Note: the PDK is modified. The flow below ran on ASAP7 with modified .lib files, in which the cells' delays, pin capacitances and power were randomly rescaled. The results are therefore not those of the original ASAP7. The other PDK files (.lef, .gds, wire RC) are unchanged.

==> src/rtl/neo_comm_pkg.sv <==
// Shared types and constants for the 68k <-> Z80 sound command/reply latch.
// Optional status outputs are enabled by defining COMM_STATUS_EN.
package neo_comm_pkg;

    typedef enum logic {
        IDLE = 1'b0,
        PEND = 1'b1
    } comm_state_e;

    localparam int         SYNC_STAGES = 2;
    localparam logic [3:0] OVR_MAX     = 4'd15;

endpackage

==> src/rtl/strobe_sync.sv <==
// Synchronizes an active-low asynchronous strobe and emits a one-cycle
// pulse on its falling edge. All flops reset high so release is silent.
module strobe_sync
    import neo_comm_pkg::*;
(
    input  logic clk,
    input  logic rst,
    input  logic strobe_n,
    output logic pulse
);

    logic [SYNC_STAGES-1:0] sync_q;
    logic [SYNC_STAGES-1:0] sync_d;
    logic                   prev_q;
    logic                   prev_d;

    always_comb begin
        sync_d = {sync_q[SYNC_STAGES-2:0], strobe_n};
        prev_d = sync_q[SYNC_STAGES-1];
    end

    always_ff @(posedge clk) begin
        if (rst) begin
            sync_q <= '1;
            prev_q <= 1'b1;
        end else begin
            sync_q <= sync_d;
            prev_q <= prev_d;
        end
    end

    // Pulse comes from flops only, so it never follows the pin combinationally.
    assign pulse = prev_q & ~sync_q[SYNC_STAGES-1];

endmodule

==> src/rtl/sound_comm_latch.sv <==
// Command/reply mailbox between the 68k and the sound Z80, with NMI request.
// Define COMM_STATUS_EN to expose CMD_PEND, REP_FRESH and OVR_CNT.
module sound_comm_latch
    import neo_comm_pkg::*;
(
    input  logic       CLK_24M,
    input  logic       RESET,
    input  logic       nSNDCMDWR,
    input  logic       nSNDREPRD,
    input  logic [7:0] M68K_DATA_IN,
    output logic [7:0] M68K_DATA_OUT,
    input  logic       nSDZ80R,
    input  logic       nSDZ80W,
    input  logic       nSDZ80CLR,
    input  logic [7:0] SDD_IN,
    output logic [7:0] SDD_OUT,
    output logic       NMI_REQ
`ifdef COMM_STATUS_EN
    ,
    output logic       CMD_PEND,
    output logic       REP_FRESH,
    output logic [3:0] OVR_CNT
`endif
);

    logic cmd_wr_p;
    logic rep_rd_p;
    logic z_rd_p;
    logic z_wr_p;
    logic z_clr_p;

    strobe_sync u_cmd_wr (
        .clk(CLK_24M), .rst(RESET), .strobe_n(nSNDCMDWR), .pulse(cmd_wr_p)
    );
    strobe_sync u_rep_rd (
        .clk(CLK_24M), .rst(RESET), .strobe_n(nSNDREPRD), .pulse(rep_rd_p)
    );
    strobe_sync u_z_rd (
        .clk(CLK_24M), .rst(RESET), .strobe_n(nSDZ80R), .pulse(z_rd_p)
    );
    strobe_sync u_z_wr (
        .clk(CLK_24M), .rst(RESET), .strobe_n(nSDZ80W), .pulse(z_wr_p)
    );
    strobe_sync u_z_clr (
        .clk(CLK_24M), .rst(RESET), .strobe_n(nSDZ80CLR), .pulse(z_clr_p)
    );

    comm_state_e state_q, state_d;
    logic [7:0]  cmd_q, cmd_d;
    logic [7:0]  rep_q, rep_d;
    logic        fresh_q, fresh_d;

    always_comb begin
        state_d = state_q;
        cmd_d   = cmd_q;
        rep_d   = rep_q;
        fresh_d = fresh_q;

        // A 68k write beats a same-cycle Z80 clear or read.
        if (cmd_wr_p) begin
            cmd_d   = M68K_DATA_IN;
            state_d = PEND;
        end else if (z_clr_p) begin
            cmd_d   = 8'h00;
            state_d = IDLE;
        end else if (z_rd_p) begin
            state_d = IDLE;
        end

        if (z_wr_p) begin
            rep_d   = SDD_IN;
            fresh_d = 1'b1;
        end else if (rep_rd_p) begin
            fresh_d = 1'b0;
        end
    end

    always_ff @(posedge CLK_24M) begin
        if (RESET) begin
            state_q <= IDLE;
            cmd_q   <= 8'h00;
            rep_q   <= 8'h00;
            fresh_q <= 1'b0;
        end else begin
            state_q <= state_d;
            cmd_q   <= cmd_d;
            rep_q   <= rep_d;
            fresh_q <= fresh_d;
        end
    end

    assign SDD_OUT       = cmd_q;
    assign M68K_DATA_OUT = rep_q;
    assign NMI_REQ       = (state_q == PEND);

`ifdef COMM_STATUS_EN
    logic       overrun;
    logic [3:0] ovr_q, ovr_d;

    always_comb begin
        overrun = cmd_wr_p && (state_q == PEND) && !z_rd_p;
        ovr_d   = ovr_q;
        if (overrun && (ovr_q != OVR_MAX)) begin
            ovr_d = ovr_q + 4'd1;
        end
    end

    always_ff @(posedge CLK_24M) begin
        if (RESET) begin
            ovr_q <= 4'd0;
        end else begin
            ovr_q <= ovr_d;
        end
    end

    assign CMD_PEND  = (state_q == PEND);
    assign REP_FRESH = fresh_q;
    assign OVR_CNT   = ovr_q;
`endif

endmodule
==> config.mk <==
export PLATFORM = asap7
export DESIGN_NAME = sound_comm_latch
export DESIGN_NICKNAME = d
export VERILOG_FILES = /design/src/rtl/neo_comm_pkg.sv /design/src/rtl/strobe_sync.sv /design/src/rtl/sound_comm_latch.sv
export SDC_FILE = /design/constraint.sdc
export NUM_CORES = 1
export LEC_CHECK = 0
export ABC_CLOCK_PERIOD_IN_PS = 470
export BUFFER_PORTS_ARGS = -buffer_cell BUFx2_ASAP7_75t_R
export CORE_MARGIN = 1.5
export CORE_UTILIZATION = 53
export CORNER = TC
export DETAILED_ROUTE_END_ITERATION = 12
export HOLD_SLACK_MARGIN = 12.0
export PLACE_DENSITY = 0.81
export SETUP_SLACK_MARGIN = 2.0
export SLEW_MARGIN = 20
export SYNTH_ARGS = -nofsm -noshare
export SYNTH_HDL_FRONTEND = slang
export SYNTH_SLANG_ARGS = --single-unit
export TC_NLDM_LIB_FILES = /design/modified/asap7sc7p5t_AO_RVT_TT_nldm_211120.lib /design/modified/asap7sc7p5t_INVBUF_RVT_TT_nldm_220122.lib /design/modified/asap7sc7p5t_OA_RVT_TT_nldm_211120.lib /design/modified/asap7sc7p5t_SIMPLE_RVT_TT_nldm_211120.lib /design/modified/asap7sc7p5t_SEQ_RVT_TT_nldm_220123.lib
==> constraint.sdc <==
# times in ps, capacitances in fF
create_clock -name CLK_24M -period 470 [get_ports CLK_24M]
set_input_delay 117.5 -clock CLK_24M [delete_from_list [all_inputs] [get_ports CLK_24M]]
set_output_delay 117.5 -clock CLK_24M [all_outputs]
set_load 1 [all_outputs]
==> asap7_excerpts/config.mk <==
# Some lines of asap7/config.mk
# A value set with ?= is a default, which the design's own settings replace.
export DONT_USE_CELLS          = *x1p*_ASAP7* *xp*_ASAP7*
export DONT_USE_CELLS          += SDF* ICG*
export PLACE_DENSITY ?= 0.60
export MIN_ROUTING_LAYER       ?= M2
export MIN_CLK_ROUTING_LAYER   ?= M4
export MAX_ROUTING_LAYER       ?= M7
==> asap7_excerpts/tech.lef <==
# Some lines of asap7/lef/asap7_tech_1x_201209.lef
LAYER M2
  TYPE ROUTING ;
  DIRECTION HORIZONTAL ;
  WIDTH 0.018 ;
  PITCH 0.045 0.036 ;
END M2
LAYER M3
  TYPE ROUTING ;
  DIRECTION VERTICAL ;
  PITCH 0.036 ;
  WIDTH 0.018 ;
END M3
LAYER M4
  TYPE ROUTING ;
  DIRECTION HORIZONTAL ;
  PITCH 0.048 ;
  WIDTH 0.024 ;
END M4
LAYER M5
  TYPE ROUTING ;
  DIRECTION VERTICAL ;
  PITCH 0.048 ;
  WIDTH 0.024 ;
END M5
LAYER M6
  TYPE ROUTING ;
  DIRECTION HORIZONTAL ;
  PITCH 0.064 ;
  WIDTH 0.032 ;
END M6
LAYER M7
  TYPE ROUTING ;
  DIRECTION VERTICAL ;
  PITCH 0.064 ;
  WIDTH 0.032 ;
  TYPE ROUTING ;
  DIRECTION VERTICAL ;
END M7
# Some lines of asap7/lef/asap7sc7p5t_28_R_1x_220121a.lef
SITE asap7sc7p5t
  CLASS CORE ;
  SIZE 0.054 BY 0.270 ;
END asap7sc7p5t
==> asap7_excerpts/setRC.tcl <==
# Some lines of asap7/setRC.tcl
# Resistance in kohm and capacitance in fF, per um of wire. Final timing uses extracted values instead.
set_layer_rc -layer M2 -resistance 4.62311E-02 -capacitance 1.84542E-01
set_layer_rc -layer M3 -resistance 3.63251E-02 -capacitance 1.53955E-01
set_layer_rc -layer M4 -resistance 2.03083E-02 -capacitance 1.89434E-01
set_layer_rc -layer M5 -resistance 1.93005E-02 -capacitance 1.71593E-01
set_layer_rc -layer M6 -resistance 1.18619E-02 -capacitance 1.76146E-01
set_layer_rc -layer M7 -resistance 1.25311E-02 -capacitance 1.47030E-01
set_wire_rc -signal -resistance 3.23151E-02 -capacitance 1.73323E-01
set_wire_rc -clock -resistance 5.13971E-02 -capacitance 1.44549E-01
==> asap7_excerpts/modified/cells.lib <==
/* Modified .lib (not the original ASAP7 values) */
/* Excerpt of the modified library that the flow read. It holds, for a selection of cell families,
   the type with the most instances after synthesis (run 1). It also covers part of the worst setup
   path after synthesis (run 1). Delay tables are given for some arcs of that path, cut to the rows
   and columns near its slews and loads. Where several tables fit an arc's edges, the slowest sets
   its delay; tables that set no delay on this path are left out. Further tables are examples, with
   their first few index points only. Units and nominal conditions, the same in each file, are given
   once. Everything else is left out. */
/* /design/modified/asap7sc7p5t_AO_RVT_TT_nldm_211120.lib (modified) */
library (asap7sc7p5t_AO_RVT_TT_nldm_211120) {
  delay_model : table_lookup;
  capacitive_load_unit (1,ff);
  leakage_power_unit : "1pW";
  time_unit : "1ps";
  voltage_unit : "1V";
  nom_voltage : 0.7;
  lu_table_template (delay_template_7x7_x1) {
    variable_1 : input_net_transition;
    variable_2 : total_output_net_capacitance;
  }
  power_lut_template (power_template_7x7_x1) {
    variable_1 : input_transition_time;
    variable_2 : total_output_net_capacitance;
  }
  cell (AO22x2_ASAP7_75t_R) {
    area : 0.1458;
    leakage_power () {
      value : 91.1755;
    }
    pin (Y) {
      direction : output;
      function : "(A1 * A2) + (B1 * B2)";
      timing () {
        related_pin : "A2";
        timing_sense : positive_unate;
        timing_type : combinational;
        when : "(A1 * !B1 * !B2)";
        cell_rise (delay_template_7x7_x1) {
          index_1 ("40, 80");
          index_2 ("1.44, 2.88, 5.76");
          values ( \
            "44.0394, 49.0168, 57.5716", \
            "54.9313, 60.0008, 68.6829" \
          );
        }
      }
      internal_power () {
        related_pin : "B2";
        when : "(!A1 * !A2 * B1)";
        rise_power (power_template_7x7_x1) {
          index_1 ("5, 10, 20");
          index_2 ("1.44, 2.88");
          values ( \
            "0.226579, 0.237652", \
            "0.221295, 0.231618", \
            "0.209059, 0.219146" \
          );
        }
      }
    }
    pin (A1) {
      direction : input;
      capacitance : 0.479582;
    }
    pin (A2) {
      direction : input;
      capacitance : 0.525157;
    }
    pin (B1) {
      direction : input;
      capacitance : 0.513342;
    }
    pin (B2) {
      direction : input;
      capacitance : 0.549798;
    }
  }
}
/* /design/modified/asap7sc7p5t_INVBUF_RVT_TT_nldm_220122.lib (modified) */
library (asap7sc7p5t_INVBUF_RVT_TT_nldm_211120) {
  lu_table_template (delay_template_7x7_x1) {
    variable_1 : input_net_transition;
    variable_2 : total_output_net_capacitance;
  }
  cell (BUFx4f_ASAP7_75t_R) {
    area : 0.11664;
    leakage_power () {
      value : 177.354;
    }
    pin (Y) {
      direction : output;
      function : "A";
      timing () {
        related_pin : "A";
        timing_sense : positive_unate;
        timing_type : combinational;
        cell_rise (delay_template_7x7_x1) {
          index_1 ("5, 10");
          index_2 ("2.88, 5.76, 11.52");
          values ( \
            "24.0195, 28.7913, 37.6121", \
            "26.4853, 31.3414, 40.1725" \
          );
        }
      }
    }
    pin (A) {
      direction : input;
      capacitance : 1.09457;
    }
  }
  cell (INVx1_ASAP7_75t_R) {
    area : 0.04374;
    leakage_power () {
      value : 51.1588;
    }
    pin (Y) {
      direction : output;
      function : "!A";
    }
    pin (A) {
      direction : input;
      capacitance : 0.607529;
    }
  }
  cell (INVx4_ASAP7_75t_R) {
    area : 0.08748;
    pin (Y) {
      direction : output;
      function : "!A";
      timing () {
        related_pin : "A";
        timing_sense : negative_unate;
        timing_type : combinational;
        cell_rise (delay_template_7x7_x1) {
          index_1 ("5, 10, 20");
          index_2 ("2.88, 5.76");
          values ( \
            "8.65132, 12.5297", \
            "11.0504, 14.9194", \
            "14.7069, 19.7335" \
          );
        }
      }
    }
    pin (A) {
      direction : input;
      capacitance : 2.28972;
    }
  }
}
/* /design/modified/asap7sc7p5t_OA_RVT_TT_nldm_211120.lib (modified) */
library (asap7sc7p5t_OA_RVT_TT_nldm_211120) {
  lu_table_template (delay_template_7x7_x1) {
    variable_1 : input_net_transition;
    variable_2 : total_output_net_capacitance;
  }
  power_lut_template (power_template_7x7_x1) {
    variable_1 : input_transition_time;
    variable_2 : total_output_net_capacitance;
  }
  cell (OA211x2_ASAP7_75t_R) {
    area : 0.11664;
    leakage_power () {
      value : 101.405;
    }
    pin (Y) {
      direction : output;
      function : "(A1 * B * C) + (A2 * B * C)";
      timing () {
        related_pin : "A1";
        timing_sense : positive_unate;
        timing_type : combinational;
        cell_rise (delay_template_7x7_x1) {
          index_1 ("5, 10");
          index_2 ("1.44, 2.88, 5.76");
          values ( \
            "30.2171, 35.026, 43.0549", \
            "31.8355, 36.6504, 44.6699" \
          );
        }
      }
      internal_power () {
        related_pin : "C";
        when : "(!A1 * A2 * B)";
        rise_power (power_template_7x7_x1) {
          index_1 ("5, 10, 20");
          index_2 ("1.44, 2.88");
          values ( \
            "0.346657, 0.358044", \
            "0.343026, 0.354669", \
            "0.34044, 0.35119" \
          );
        }
      }
    }
    pin (A1) {
      direction : input;
      capacitance : 0.614996;
    }
    pin (A2) {
      direction : input;
      capacitance : 0.651304;
    }
    pin (B) {
      direction : input;
      capacitance : 0.496203;
    }
    pin (C) {
      direction : input;
      capacitance : 0.509612;
    }
  }
}
/* /design/modified/asap7sc7p5t_SIMPLE_RVT_TT_nldm_211120.lib (modified) */
library (asap7sc7p5t_SIMPLE_RVT_TT_nldm_211120) {
  lu_table_template (delay_template_7x7_x1) {
    variable_1 : input_net_transition;
    variable_2 : total_output_net_capacitance;
  }
  cell (AND3x1_ASAP7_75t_R) {
    area : 0.08748;
    leakage_power () {
      value : 61.4636;
    }
    pin (Y) {
      direction : output;
      function : "(A * B * C)";
      timing () {
        related_pin : "C";
        timing_sense : positive_unate;
        timing_type : combinational;
        cell_rise (delay_template_7x7_x1) {
          index_1 ("10, 20, 40");
          index_2 ("1.44, 2.88, 5.76, 11.52");
          values ( \
            "31.9504, 39.3161, 52.7844, 78.8546", \
            "33.9359, 41.2837, 54.7449, 80.8088", \
            "37.3485, 44.8067, 58.3329, 84.426" \
          );
        }
      }
    }
    pin (A) {
      direction : input;
      capacitance : 0.701808;
    }
    pin (B) {
      direction : input;
      capacitance : 0.658088;
    }
    pin (C) {
      direction : input;
      capacitance : 0.657225;
    }
  }
  cell (NAND2x1_ASAP7_75t_R) {
    area : 0.08748;
    leakage_power () {
      value : 57.4784;
    }
    pin (Y) {
      direction : output;
      function : "(!A) + (!B)";
      timing () {
        related_pin : "A";
        timing_sense : negative_unate;
        timing_type : combinational;
        cell_rise (delay_template_7x7_x1) {
          index_1 ("5, 10");
          index_2 ("0.72, 1.44, 2.88");
          values ( \
            "10.5846, 13.6081, 19.5053", \
            "12.3343, 15.4571, 21.3345" \
          );
        }
      }
    }
    pin (A) {
      direction : input;
      capacitance : 0.950576;
    }
    pin (B) {
      direction : input;
      capacitance : 0.950718;
    }
  }
  cell (NOR2x1_ASAP7_75t_R) {
    area : 0.08748;
    leakage_power () {
      value : 58.2646;
    }
    pin (Y) {
      direction : output;
      function : "(!A * !B)";
      timing () {
        related_pin : "A";
        timing_sense : negative_unate;
        timing_type : combinational;
        cell_rise (delay_template_7x7_x1) {
          index_1 ("5, 10, 20");
          index_2 ("0.72, 1.44, 2.88");
          values ( \
            "12.3449, 16.0767, 23.4285", \
            "14.3448, 18.1061, 25.4961", \
            "17.5202, 21.7056, 29.1352" \
          );
        }
      }
    }
    pin (A) {
      direction : input;
      capacitance : 0.86117;
    }
    pin (B) {
      direction : input;
      capacitance : 0.874775;
    }
  }
  cell (OR3x1_ASAP7_75t_R) {
    area : 0.08748;
    leakage_power () {
      value : 83.9685;
    }
    pin (Y) {
      direction : output;
      function : "(A) + (B) + (C)";
      timing () {
        related_pin : "A";
        timing_sense : positive_unate;
        timing_type : combinational;
        cell_rise (delay_template_7x7_x1) {
          index_1 ("5, 10, 20");
          index_2 ("0.72, 1.44, 2.88");
          values ( \
            "10.7768, 13.2556, 17.9664", \
            "12.1341, 14.6083, 19.3264", \
            "14.4629, 16.943, 21.6664" \
          );
        }
      }
    }
    pin (A) {
      direction : input;
      capacitance : 0.621084;
    }
    pin (B) {
      direction : input;
      capacitance : 0.580715;
    }
    pin (C) {
      direction : input;
      capacitance : 0.581015;
    }
  }
}
/* /design/modified/asap7sc7p5t_SEQ_RVT_TT_nldm_220123.lib (modified) */
library (asap7sc7p5t_SEQ_RVT_TT_nldm_220123) {
  lu_table_template (delay_template_7x7) {
    variable_1 : input_net_transition;
    variable_2 : total_output_net_capacitance;
  }
  power_lut_template (passive_power_template_7x1) {
    variable_1 : input_transition_time;
  }
  cell (DFFHQNx1_ASAP7_75t_R) {
    area : 0.2916;
    leakage_power () {
      value : 114.868;
    }
    pin (QN) {
      direction : output;
      function : "IQN";
      timing () {
        related_pin : "CLK";
        timing_sense : non_unate;
        timing_type : rising_edge;
        cell_rise (delay_template_7x7) {
          index_1 ("5, 10");
          index_2 ("0.72, 1.44, 2.88");
          values ( \
            "54.8562, 60.5574, 69.843", \
            "56.8752, 62.5829, 71.8705" \
          );
        }
      }
    }
    pin (CLK) {
      direction : input;
      capacitance : 0.465241;
      internal_power () {
        when : "(!D * !QN)";
        fall_power (passive_power_template_7x1) {
          index_1 ("5, 10");
          values ( \
            "0.768942, 0.764343" \
          );
        }
      }
    }
    pin (D) {
      direction : input;
      capacitance : 0.547646;
    }
    ff (IQN,IQNN) {
      clocked_on : "CLK";
      next_state : "!D";
    }
  }
}
Results with the modified .lib:
Yosys cells after proc, flatten, opt, wreduce, memory -nomap -nowiden
Index checks and enable logic that the tools add are counted.

RAM bits: 0. Memories kept: 0. Register bits after elaboration: 29. Word-level logic and storage cells: 26. Memory bits (read-only): 0. Latch bits: 0.

Multiplexer cells: 5. Div/mod/pow operators: 0. Order comparisons: 0. Multiply operators: 0. Add/subtract/negate cells: 0. Bitwise operators: 8. Reductions and logical operators: 2. Equality and inequality tests: 0. Shift-type cells: 0.

Operators with widths (count): two-way mux 8 bit (2); AND 1 bit (4); inverter 1 bit (4); two-way mux 1 bit (3); nonzero test 3 bit (1); nonzero test 2 bit (1).

Depth between registers and ports, before layout
Gate-level depths: netlist (run 1).

Depth in word-level cells: 5. Depth in mapped cells: 3. Mapped depth without buffers: 3.

Modules after synthesis
Synthesis (run 1) repeated with hierarchy kept, for this count alone.

Cell total of the unflattened synthesis: 126. Area, all modules: 16.884 um^2.

Modules (own cells, without submodules): sound_comm_latch (seq. area each 4.957 um^2, instances 1, area an instance 11.402 um^2, cells an instance 90); strobe_sync (seq. area each 0.875 um^2, instances 4, area an instance 1.371 um^2, cells an instance 9).

Worst setup path after synthesis (run 1)
No wires, ideal clock.

Path kind: input-to-reg. From: input port RESET. To: register cmd_q[0] (netlist: SDD_OUT[0]). Stages on the path: 3. Required time: 445.8 ps. Slack: 226.2 ps. Arrival time: 219.6 ps. Setup time: 24.2 ps. Cells stage by stage: INVx4 -> AND3x1 -> AO22x2.

RTL lines: start, declared (line sound_comm_latch.sv:7) `input logic RESET,`; end signal, assigned (line sound_comm_latch.sv:86) `cmd_q <= cmd_d;`; end, declared (line sound_comm_latch.sv:49) `logic [7:0] cmd_q, cmd_d;`.

Final worst setup path (run 1)
From: register rep_q[1] (netlist: M68K_DATA_OUT[1]). To: output port M68K_DATA_OUT[1].

RTL lines: start, declared (line sound_comm_latch.sv:50) `logic [7:0] rep_q, rep_d;`; start signal, assigned (line sound_comm_latch.sv:87) `rep_q <= rep_d;`; end, declared (line sound_comm_latch.sv:11) `output logic [7:0] M68K_DATA_OUT,`.

No word-level cell between the ends.

The excerpt's cells in the synthesized netlist (run 1)
Cells by type: DFFHQNx1 (count 29, area of all instances 8.456 um^2); INVx1 (count 20, area of all instances 0.875 um^2); AO22x2 (count 8, area of all instances 1.166 um^2); OA211x2 (count 8, area of all instances 0.933 um^2); NAND2x1 (count 8, area of all instances 0.700 um^2); OR3x1 (count 8, area of all instances 0.700 um^2); BUFx4f (count 1, area of all instances 0.117 um^2); AND3x1 (count 1, area of all instances 0.087 um^2); INVx4 (count 1, area of all instances 0.087 um^2); NOR2x1 (count 1, area of all instances 0.087 um^2); types not in the excerpt (7) (count 10, area of all instances 1.006 um^2); total (count 95, area of all instances 14.216 um^2).

Worst setup path after synthesis (run 1), arc by arc
No wires, ideal clock.

Path kind: input-to-reg. Arrival at the input port: 117.5 ps.

Arcs: INVx4 (pins A -> Y, transitions fall -> rise, input transition 0.0 ps, fanout 8, load capacitance 4.81 fF, arc delay 8.9 ps, output arrival 126.4 ps); AND3x1 (pins C -> Y, transitions rise -> rise, input transition 15.3 ps, fanout 9, load capacitance 4.68 fF, arc delay 48.8 ps, output arrival 175.1 ps); AO22x2 (pins A2 -> Y, transitions rise -> rise, input transition 52.9 ps, fanout 1, load capacitance 0.55 fF, arc delay 44.4 ps, output arrival 219.6 ps).

Arrival time: 219.6 ps. Required time: 445.8 ps. Slack: 226.2 ps.

Results with the modified .lib:
==> out/metrics.cfg, run 1 <==
[synthesis]
synthesis.area_per_instance_sq_um = 0.150
postSynthCellCount = 95
synthesis.yosys.warnings = 1
mappedNetlistArea_sq_um = 14.2
synth_top_cells_by_area = DFFHQNx1 (59%), AO22x2 (8.2%), OA211x2 (6.6%)
synth_top_area_cell = DFFHQNx1
synth_seq_cells = 29
seq_area_frac_synth = 0.595
syn_nets = 118
synth_top_area_frac = 0.595
synth.distinct_cells = 17

[clock_network]
cts_inserted_buffers = 5
clkTransAtPathRegs_ps = 40
tritoncts_num_sinks = 29
ctsLongestPathBuffers = 2
root_buffer = BUFx2
clk-insertion-delay-late_ps = 76
clock_tree_from_tritoncts = done
cts_setup_buffers = 0
h_tree_lvls = 2
holdBufCountCts = 0
post_cts_resize_count = 0

[floorplanning]
top_level_ports = 40
design.die.area_sq_um = 66.9
floorplan.initialDensity = 0.570
num_rows = 18
fp.dieH_microns = 8.18
fp.dieW_microns = 8.18
placeableCoreArea_sq_um = 24.9

[pwr]
power-per-cell-area_nw_per_um2 = 10200
ir_drop_uv = 4260
power_uw = 190
total_leakage_power_nw = 9.96

[timing]
max_slew.worst_pin.slew_ps = 102
final.setup_skew_ps = 5.36
hold_violations = 0
rsz0062_at_grt = no
total_negative_slack_ps = 0
number_of_setup_violations_in_the_final_report = 0
layout_min_cycle_time_ps = 314
layout_worst_path_cycle_share = 0.668
finalMaxSlewViolations = 0
max_freq_ghz = 3.18
max-slew-margin-rel = 0.683

[status]
run_status = complete, no violations

[worst_setup_path]
rr_startpoint = u_z_wr.sync_q[1]$_SDFF_PP1_
timing.critical_path.from_type = flip-flop
cp_max_fo = 2
timing.critical_path.cells = INVx1, BUFx2
crit_type = flip-flop to output port
r2r_slack_ps = 238
cp_num_buf_inv = 2
worst_path_max_stage_delay_ps = 65
timing.critical_path.required_ps = 353
cpMaxStageDelayCell = DFFHQNx1
worstRegToRegCells = 3
worst-endpoint-arrival_ps = 197
worst_path_dominant_cell_family = flip-flops
endpoint_kind = output port
crit-reg2reg-capture = M68K_DATA_OUT[6]$_SDFFE_PP0P_

[min_path]
hold_class = flip-flop to flip-flop
holdPathEnd = u_z_rd.sync_q[1]$_SDFF_PP1_
whs_path_depth = 1
worstHoldStart = u_z_rd.sync_q[0]$_SDFF_PP1_

[cells_and_area]
nets = 161
final_layout_size_suffix_gt1_frac = 0.496
multi_input_area_sq_um = 4.53
n_fill_cell = 146
layout_commonest_cell = BUFx2
diodes = 0
sequential_cell_area_sq_um = 8.46
most-common-layout-cells = BUFx2 (44), DFFHQNx1 (29), INVx1 (20)
layout_overhead_on_the_synthesized_area_pct = 31.4

[global_route]
grtUsageTotal = 0.0490
largest_net_degree_at_the_start_of_global_routing = 18
number_of_global_route_vias_before_repair = 903
grt_first_pass_wirelength_microns = 402
overflow = 0

[flow_run]
maxCapViolations = 0

[detailed_routing]
detailroute.via_count = 926
detailedRoute.firstPassIterationCount = 2
m4_wirelength_microns = 23
routed_wirelength_microns = 249
m2Wirelength_microns = 88
drt_iter0_drc = 12
final_antenna_net_count = 0
route.detailed.vias_per_inst = 5.29
drc = 0
dr.max_layer_used = M5
avgRoutedWirePerCell_microns = 1.42
wl_m3_microns = 107

[placed_design]
port-buffer-count = 38
place.gp.congestion = 0.474
dp_hpwl_microns = 201

[how the worst max path moves through the flow]
stage                                   from                      end  slack (ps)  cells past startpoint
6_report       M68K_DATA_OUT[1]$_SDFFE_PP0P_         M68K_DATA_OUT[1]         156                      2
3_3_place_gp                           RESET  SDD_OUT[6]$_SDFFE_PP0P_         139                      4
4_1_cts        M68K_DATA_OUT[1]$_SDFFE_PP0P_         M68K_DATA_OUT[1]         153                      2
2_1_floorplan                          RESET  SDD_OUT[0]$_SDFFE_PP0P_         226                      3
3_5_place_dp                           RESET  SDD_OUT[7]$_SDFFE_PP0P_         135                      4
5_1_grt        M68K_DATA_OUT[4]$_SDFFE_PP0P_         M68K_DATA_OUT[4]         144                      2
[state kept, by name, summed over array words and instances (netlist names)]
register and cells:
u_cmd_wr.prev_q 1, u_z_wr.prev_q 1, u_cmd_wr.sync_q 2, M68K_DATA_OUT 8
u_z_clr.prev_q 1, SDD_OUT 8, u_z_wr.sync_q 2, NMI_REQ 1
u_z_rd.sync_q 2, u_z_rd.prev_q 1, u_z_clr.sync_q 2
[final cells by class]
type / count / area share
timing repair buffer: 38 / 0.148
tap: 36 / 0.0562
sequential: 29 / 0.453
inverter: 22 / 0.0546
multi-input combinational: 42 / 0.243
clock buffer: 8 / 0.0453
[layer usage]
layer  vias up  track usage
M3          56       0.0875
M2         442       0.0859
M1         393            -
M6           0            0
M7           -            0
M5           0       0.0428
M4          35       0.0287
[cells in the mapped netlist]
| master | number |
|---|---|
| OR3x1 | 8 |
| DFFHQNx1 | 29 |
| OA211x2 | 8 |
| BUFx3 | 1 |
| OA21x2 | 1 |
| AO21x1 | 1 |
| INVx2 | 1 |
| AOI21x1 | 1 |
| NAND2x1 | 8 |
| OR2x2 | 4 |
| AO22x2 | 8 |
| INVx4 | 1 |
| AOI221x1 | 1 |
| NOR2x1 | 1 |
| BUFx4f | 1 |
| AND3x1 | 1 |
| INVx1 | 20 |
[through the flow]
step / util / setup WS [ps] / hold WS [ps] / std cells / cell area [sq um]
floorplan: - / 226 / 52.3 / 95 / 14.2
global placement: 0.715 / 139 / 52.5 / 167 / 17.8
detailed placement: 0.715 / 135 / 52.8 / 167 / 17.8
CTS: 0.749 / 153 / 46.8 / 175 / 18.7
global route: 0.749 / 144 / 46.7 / 175 / 18.7
finish: 0.749 / 156 / 46.1 / 175 / 18.7
[power by group]
part	switching (mW)	total, mW	internal (mW)
Clock	0.0245	0.0713	0.0469
Combinational	0.00570	0.0164	0.0107
Sequential	0.00129	0.103	0.101
[cells by family (layout without fill, tap and decap cells)]
family	Yosys count	in the layout	share of synthesized area
AO/OA/AOI/OAI	20	20	0.184
buffers and inverters	24	68	0.0862
flip-flops	29	29	0.595
AND/OR/NAND/NOR	22	22	0.135
(Power assumes the default switching activity.)
==> inputs of run 2 (changes only) <==
- ABC_CLOCK_PERIOD_IN_PS: 470 -> 270
- CORE_UTILIZATION: 53 -> 44
- PLACE_DENSITY: 0.81 -> 0.72
- clock period: 470 -> 270 ps (I/O delays scaled with it)
Results with the modified .lib:
==> run 2 against run 1 <==
Effect of this change: clock power is 30% higher; sequential power increased by 74%; utilization shrank 9.9 points; clock skew rose by 0.70 ps; total power rose by 61%; sequential share of layout area decreased by 2.8 points; flip-flop and latch count stayed put; critical path depth unchanged; cell area rose by 6.6%; register-to-register slack got worse by 190 ps; global-route usage fell by 0.44 points; die area rose by 13%; largest cell class unchanged; largest power group unchanged.
==> out/metrics.cfg, run 2 (synthesis results as in run 1) <==
[clock_network]
h_tree_lvls = 2  ; unchanged
cts_inserted_buffers = 5  ; unchanged
clock_tree_from_tritoncts = done  ; unchanged
clk-insertion-delay-late_ps = 76  ; about the same
clkTransAtPathRegs_ps = 39  ; was 40 ps
tritoncts_num_sinks = 29  ; unchanged
root_buffer = BUFx2  ; unchanged
ctsLongestPathBuffers = 2  ; unchanged

[floorplanning]
num_rows = 20  ; was 18
floorplan.initialDensity = 0.464  ; was 0.570
fp.dieW_microns = 8.68  ; was 8.18 microns
top_level_ports = 40  ; unchanged
design.die.area_sq_um = 75.4  ; was 66.9 sq um
fp.dieH_microns = 8.68  ; was 8.18 microns
placeableCoreArea_sq_um = 30.6  ; was 24.9 sq um

[cells_and_area]
nets = 172  ; was 161
diodes = 0  ; unchanged
layout_overhead_on_the_synthesized_area_pct = 40.0  ; was 31.4%
most-common-layout-cells = BUFx2 (35), DFFHQNx1 (29), BUFx3 (20), INVx2 (18)  ; was BUFx2 (44), DFFHQNx1 (29), INVx1 (20)
final_core_util = 0.650  ; was 0.749
layout_commonest_cell = BUFx2  ; unchanged
postLayoutCellArea_sq_um = 19.9  ; was 18.7 sq um
post_layout_nonfiller_instances = 189  ; was 175
final_layout_size_suffix_gt1_frac = 0.644  ; was 0.496

[pwr]
power-per-cell-area_nw_per_um2 = 15400  ; was 10200 nW/um^2
total_leakage_power_nw = 11.8  ; was 9.96 nW
power.sequential.fraction = 0.584  ; was 0.539
power_uw = 307  ; was 190 uW
switching_power_uw = 53.6  ; was 31.4 uW
pwr-share-comb = 0.114  ; was 0.086
swShare = 0.174  ; was 0.165
internal_power_uw = 254  ; was 159 uW
clkPwrFrac = 0.303  ; was 0.375
ir_drop_uv = 8230  ; was 4260 uV

[global_route]
number_of_global_route_vias_before_repair = 990  ; was 903
grtUsageTotal = 0.0446  ; was 0.0490
globalRoutem2Util = 0.0802  ; was 0.0859
grt.busiest_layer = M2  ; was M3
grt_first_pass_wirelength_microns = 424  ; was 402 microns
grtUsagem4 = 0.0325  ; was 0.0287
overflow = 0  ; unchanged
largest_net_degree_at_the_start_of_global_routing = 17  ; was 18
m3_track_utilization_from_global_routing = 0.0747  ; was 0.0875

[detailed_routing]
wl_m3_microns = 119  ; was 107 microns
detailedRoute.firstPassIterationCount = 3  ; was 2
drt_iter0_drc = 19  ; was 12
detailroute.via_count = 965  ; was 926
routed_wirelength_microns = 265  ; was 249 microns
final_antenna_net_count = 0  ; unchanged
route.detailed.vias_per_inst = 5.11  ; was 5.29
m4_wirelength_microns = 25  ; was 23 microns
avgRoutedWirePerCell_microns = 1.40  ; was 1.42 microns
drc = 0  ; unchanged
m2Wirelength_microns = 90  ; was 88 microns

[timing]
final.setup_skew_ps = 6.05  ; was 5.36 ps
max_freq_ghz = 3.87
rsz0062_at_grt = yes  ; was no
max_slew.worst_pin.slew_ps = 108  ; was 102 ps
max-slew-margin-rel = 0.664  ; was 0.683
number_of_setup_violations_in_the_final_report = 0  ; unchanged
finalMaxSlewViolations = 0  ; unchanged
layout_worst_path_cycle_share = 0.957
hold_violations = 0  ; unchanged
total_negative_slack_ps = 0  ; unchanged
layout_min_cycle_time_ps = 259

[placed_design]
port-buffer-count = 38  ; unchanged
postPlaceCellArea_sq_um = 18.2  ; was 17.8 sq um
dp_hpwl_microns = 204  ; was 201 microns
place_inst = 174  ; was 167
place.gp.congestion = 0.466  ; was 0.474

[worst_setup_path]
crit_type = flip-flop to output port  ; unchanged
worst_path_max_stage_delay_ps = 70  ; was 65 ps
timing.critical_path.from_type = flip-flop  ; unchanged
worst-endpoint-arrival_ps = 191  ; was 197 ps
cp_max_fo = 2  ; unchanged
timing.critical_path.required_ps = 203  ; was 353 ps
cpMaxStageDelayCell = DFFHQNx1  ; unchanged
endpoint_kind = output port  ; unchanged
timing.critical_path.cells = INVx2, BUFx3  ; was INVx1, BUFx2

[flow_run]
maxCapViolations = 0  ; unchanged

[status]
run_status = complete, no violations  ; unchanged

[min_path]
hold_class = primary input to flip-flop  ; was flip-flop to flip-flop

==> run 2: worst paths after layout <==
| check | start | to | slack, ps | cells after the start |
|---|---|---|---|---|
| setup / recovery | M68K_DATA_OUT[7]$_SDFFE_PP0P_ | M68K_DATA_OUT[7] | 11 | 2 |
| hold / removal | M68K_DATA_IN[6] | SDD_OUT[6]$_SDFFE_PP0P_ | 20 | 2 |
| setup reg to reg | u_z_wr.sync_q[1]$_SDFF_PP1_ | M68K_DATA_OUT[6]$_SDFFE_PP0P_ | 47 | 3 |
| hold reg to reg | u_cmd_wr.sync_q[0]$_SDFF_PP1_ | u_cmd_wr.sync_q[1]$_SDFF_PP1_ | 48 | 1 |
==> run 2: what timing repair did <==
item	4_1_cts	5_1_grt
resized for setup	0	31
setup buffers	0	3
hold buffers	4	1
hold endpoints to repair	4	1
setup endpoints to repair	0	17
==> run 2: per-layer routing <==
layer,vias up,part of all wire
M4,30,0.094
M1,414,-
M5,0,0.11
M2,469,0.34
M7,-,0
M6,0,0
M3,52,0.45
==> run 2: power groups by stage <==
stage          combinational, mW  clock (mW)  sequential [mW]
2_1_floorplan             0.0162           0            0.186
5_1_grt                   0.0365      0.0982            0.179
3_5_place_dp              0.0304           0            0.186
6_report                  0.0350      0.0930            0.179
4_1_cts                   0.0318      0.0941            0.179
3_3_place_gp              0.0300           0            0.186
==> run 2: worst max-delay path, delay by kind of cell (launching register included) <==
kind,cells,cell delay [ps]
flops,1,70
buf+inv,2,46
==> run 2: metrics by stage <==
stage               setup WS [ps]  hold slack (ps)
floorplan                    63.0             52.3
global placement             28.8             52.5
detailed placement           25.2             53.0
CTS                          4.32             16.6
global route                -1.44             13.3
finish                       11.5             20.1
==> run 2: area by class of cell <==
cell class,instances,area [sq um]
Clock buffer,7,0.612
Fill cell,186,10.7
Inverter,22,1.27
Multi-Input combinational cell,42,4.53
Sequential cell,29,8.46
Tap cell,40,1.17
Timing Repair Buffer,49,3.86
==> inputs of run 3 (changes only) <==
- ABC_AREA: default -> 1
- CORE_UTILIZATION: 44 -> 46
- PLACE_DENSITY: 0.72 -> 0.73
Results with the modified .lib:
==> run 3 against run 2 <==
Effect of this change: sequential power hardly changed; clock skew fell by 1.2 ps; worst setup slack got worse by 3.3 ps; area after synthesis up 23%; total power up 1.1%; hold slack better by 2.7 ps; clock-buffer cell count did not move; global-route usage is 0.31 points higher; flip-flop and latch count is the same; maximum frequency down 1.2%; highest routed layer unchanged.
==> out/metrics.cfg, run 3 <==
[clock_network]
root_buffer = BUFx2  ; unchanged
clk-insertion-delay-late_ps = 74  ; was 76 ps
clkTransAtPathRegs_ps = 38  ; was 39 ps
h_tree_lvls = 2  ; unchanged
ctsLongestPathBuffers = 2  ; unchanged
clock_tree_from_tritoncts = done  ; unchanged
tritoncts_num_sinks = 29  ; unchanged
cts_inserted_buffers = 5  ; unchanged

[placed_design]
place.gp.congestion = 0.494  ; was 0.466
place_inst = 218  ; was 174
dp_hpwl_microns = 235  ; was 204 microns
post-place-ws_ps = 54.1  ; was 25.2 ps
port-buffer-count = 38  ; unchanged

[worst_setup_path]
timing.critical_path.required_ps = 203  ; about the same
crit_type = flip-flop to output port  ; unchanged
worstRegToRegCells = 3  ; unchanged
worst-endpoint-arrival_ps = 194  ; was 191 ps
endpoint_kind = output port  ; unchanged
timing.critical_path.from_type = flip-flop  ; unchanged
cp_max_fo = 2  ; unchanged

[timing]
final.setup_skew_ps = 4.82  ; was 6.05 ps
total_negative_slack_ps = 0  ; unchanged
layout_setup_ws_ps = 8.22  ; was 11.5 ps
number_of_setup_violations_in_the_final_report = 0  ; unchanged
max_slew.worst_pin.slew_ps = 93.9  ; was 108 ps
rsz0062_at_grt = yes  ; unchanged
hold_violations = 0  ; unchanged
max-slew-margin-rel = 0.706  ; was 0.664
finalMaxSlewViolations = 0  ; unchanged
layout_min_cycle_time_ps = 262  ; was 259 ps
max_freq_ghz = 3.82  ; was 3.87 GHz
layout_worst_path_cycle_share = 0.970  ; was 0.957

[synthesis]
synth.distinct_cells = 14  ; was 17
synth_top_area_cell = DFFHQNx1  ; unchanged
dominantRegCellSynth = DFFHQNx1  ; unchanged
synthesis.yosys.warnings = 1  ; unchanged
synth_most_common_cell = INVx1  ; was DFFHQNx1
synth.top_cells.by_count = INVx1 (36), DFFHQNx1 (29), AOI21x1 (17)  ; was DFFHQNx1 (29), INVx1 (20)
synth_top_cells_by_area = DFFHQNx1 (48%), AOI21x1 (11%), INVx1 (9.0%)  ; was DFFHQNx1 (59%), AO22x2 (8.2%), OA211x2 (6.6%)
synth_top_area_frac = 0.482  ; was 0.595
synth_seq_cells = 29  ; unchanged
synth-async-reset-ratio = 0  ; unchanged
mappedNetlistArea_sq_um = 17.5  ; was 14.2 sq um
syn_nets = 160  ; was 118
synthesis.area_per_instance_sq_um = 0.128  ; was 0.150 sq um
postSynthCellCount = 137  ; was 95
seq_area_frac_synth = 0.482  ; was 0.595

[floorplanning]
floorplan.initialDensity = 0.480  ; was 0.464
fp.dieH_microns = 9.17  ; was 8.68 microns
placeableCoreArea_sq_um = 36.6  ; was 30.6 sq um
design.die.area_sq_um = 84.2  ; was 75.4 sq um
top_level_ports = 40  ; unchanged
fp.dieW_microns = 9.17  ; was 8.68 microns
num_rows = 22  ; was 20

[cells_and_area]
final_layout_size_suffix_gt1_frac = 0.404  ; was 0.644
nets = 216  ; was 172
layout_overhead_on_the_synthesized_area_pct = 33.5  ; was 40.0%
diodes = 0  ; unchanged
post_layout_nonfiller_instances = 237  ; was 189
most-common-layout-cells = BUFx2 (37), DFFHQNx1 (29), INVx1 (27), BUFx3 (20), AOI21x1 (17)  ; was BUFx2 (35), DFFHQNx1 (29), BUFx3 (20), INVx2 (18)
layout_commonest_cell = BUFx2  ; unchanged
final_core_util = 0.640  ; was 0.650
n_fill_cell = 203  ; was 186

[pwr]
total_leakage_power_nw = 13.6  ; was 11.8 nW
power-per-cell-area_nw_per_um2 = 13300  ; was 15400 nW/um^2
power_uw = 311  ; was 307 uW
ir_drop_uv = 3450  ; was 8230 uV

[min_path]
whs_path_depth = 2  ; unchanged
hold_class = primary input to flip-flop  ; unchanged

[detailed_routing]
detailroute.via_count = 1198  ; was 965
routed_wirelength_microns = 308  ; was 265 microns
drt_iter0_drc = 21  ; was 19
wl_m3_microns = 130  ; was 119 microns
m2Wirelength_microns = 118  ; was 90 microns
avgRoutedWirePerCell_microns = 1.30  ; was 1.40 microns
final_antenna_net_count = 0  ; unchanged
route.detailed.vias_per_inst = 5.05  ; was 5.11
m4_wirelength_microns = 42  ; was 25 microns
detailedRoute.firstPassIterationCount = 3  ; unchanged
drc = 0  ; unchanged

[status]
run_status = complete, no violations  ; unchanged

[global_route]
grtUsageTotal = 0.0477  ; was 0.0446
overflow = 0  ; unchanged
grt_first_pass_wirelength_microns = 523  ; was 424 microns
largest_net_degree_at_the_start_of_global_routing = 17  ; unchanged
number_of_global_route_vias_before_repair = 1201  ; was 990

[flow_run]
maxCapViolations = 0  ; unchanged

==> run 3: cell count changes in the layout (fill, tap and decap cells not counted), moves of 2 or more <==
cell and change:
NAND3x1 +9, AO22x2 -8, INVx2 -6, NAND2x2 +2, INVx1 +24, BUFx2 +2, OA211x2 -8, AO21x1 +7
AOI21x1 +16, OR3x1 +8
==> run 3: power by group <==
group,internal [mW],total [mW],leakage [nW],switching (mW)
clock,0.0532,0.0935,0.421,0.0403
sequential,0.176,0.179,3.20,0.00324
combinational,0.0237,0.0384,9.94,0.0147
==> run 3: path summary, 6_finish.rpt <==
path                                 startpoint                             to  slack [ps]
setup / recovery  M68K_DATA_OUT[0]$_SDFFE_PP0P_               M68K_DATA_OUT[0]           8
hold reg to reg     u_z_wr.sync_q[0]$_SDFF_PP1_    u_z_wr.sync_q[1]$_SDFF_PP1_          47
setup reg to reg       u_z_wr.prev_q$_SDFF_PP1_  M68K_DATA_OUT[7]$_SDFFE_PP0P_          44
hold / removal                            RESET           NMI_REQ$_SDFFE_PP0P_          23
==> run 3: area by class of cell <==
cell class,instances,area (sq um),share of cell area
clock buffer,7,0.612,0.0262
tap,44,1.28,0.0548
timing repair buffer,52,4.16,0.177
multi-input combinational,65,6.95,0.297
sequential,29,8.46,0.361
inverter,40,1.95,0.0834
==> run 3: worst max-delay path, cell delays in order (launching register included) <==
cell	delay, ps
DFFHQNx1	71
INVx1	19
BUFx3	29
==> run 3: cells by family after synthesis <==
| logic type | count (synthesis) | synth area share |
|---|---|---|
| AND/OR/NAND/NOR | 40 | 0.244 |
| flip-flops | 29 | 0.482 |
| AO/OA/AOI/OAI | 25 | 0.153 |
| buffers and inverters | 43 | 0.121 |
==> run 3: layer usage <==
| layer | up-vias | track usage | share of wire |
|---|---|---|---|
| M4 | 21 | 0.0347 | 0.14 |
| M3 | 65 | 0.0844 | 0.42 |
| M2 | 584 | 0.0912 | 0.38 |
| M6 | 0 | 0 | 0 |
| M5 | 0 | 0.0256 | 0.052 |
| M7 | - | 0 | 0 |
| M1 | 528 | - | - |
==> run 3: per-stage QoR <==
stage,instance area (sq um),hold slack [ps]
global placement,21.5,52.6
detailed placement,21.5,53.3
global route,23.4,21.8
finish,23.4,22.8
floorplan,17.5,52.3
CTS,22.5,21.1
==> run 3: timing repair <==
item,in CTS,in global routing
setup buffers,0,8
hold endpoints to repair,4,0
setup endpoints to repair,8,16
hold buffers,4,0
resized for setup,8,12
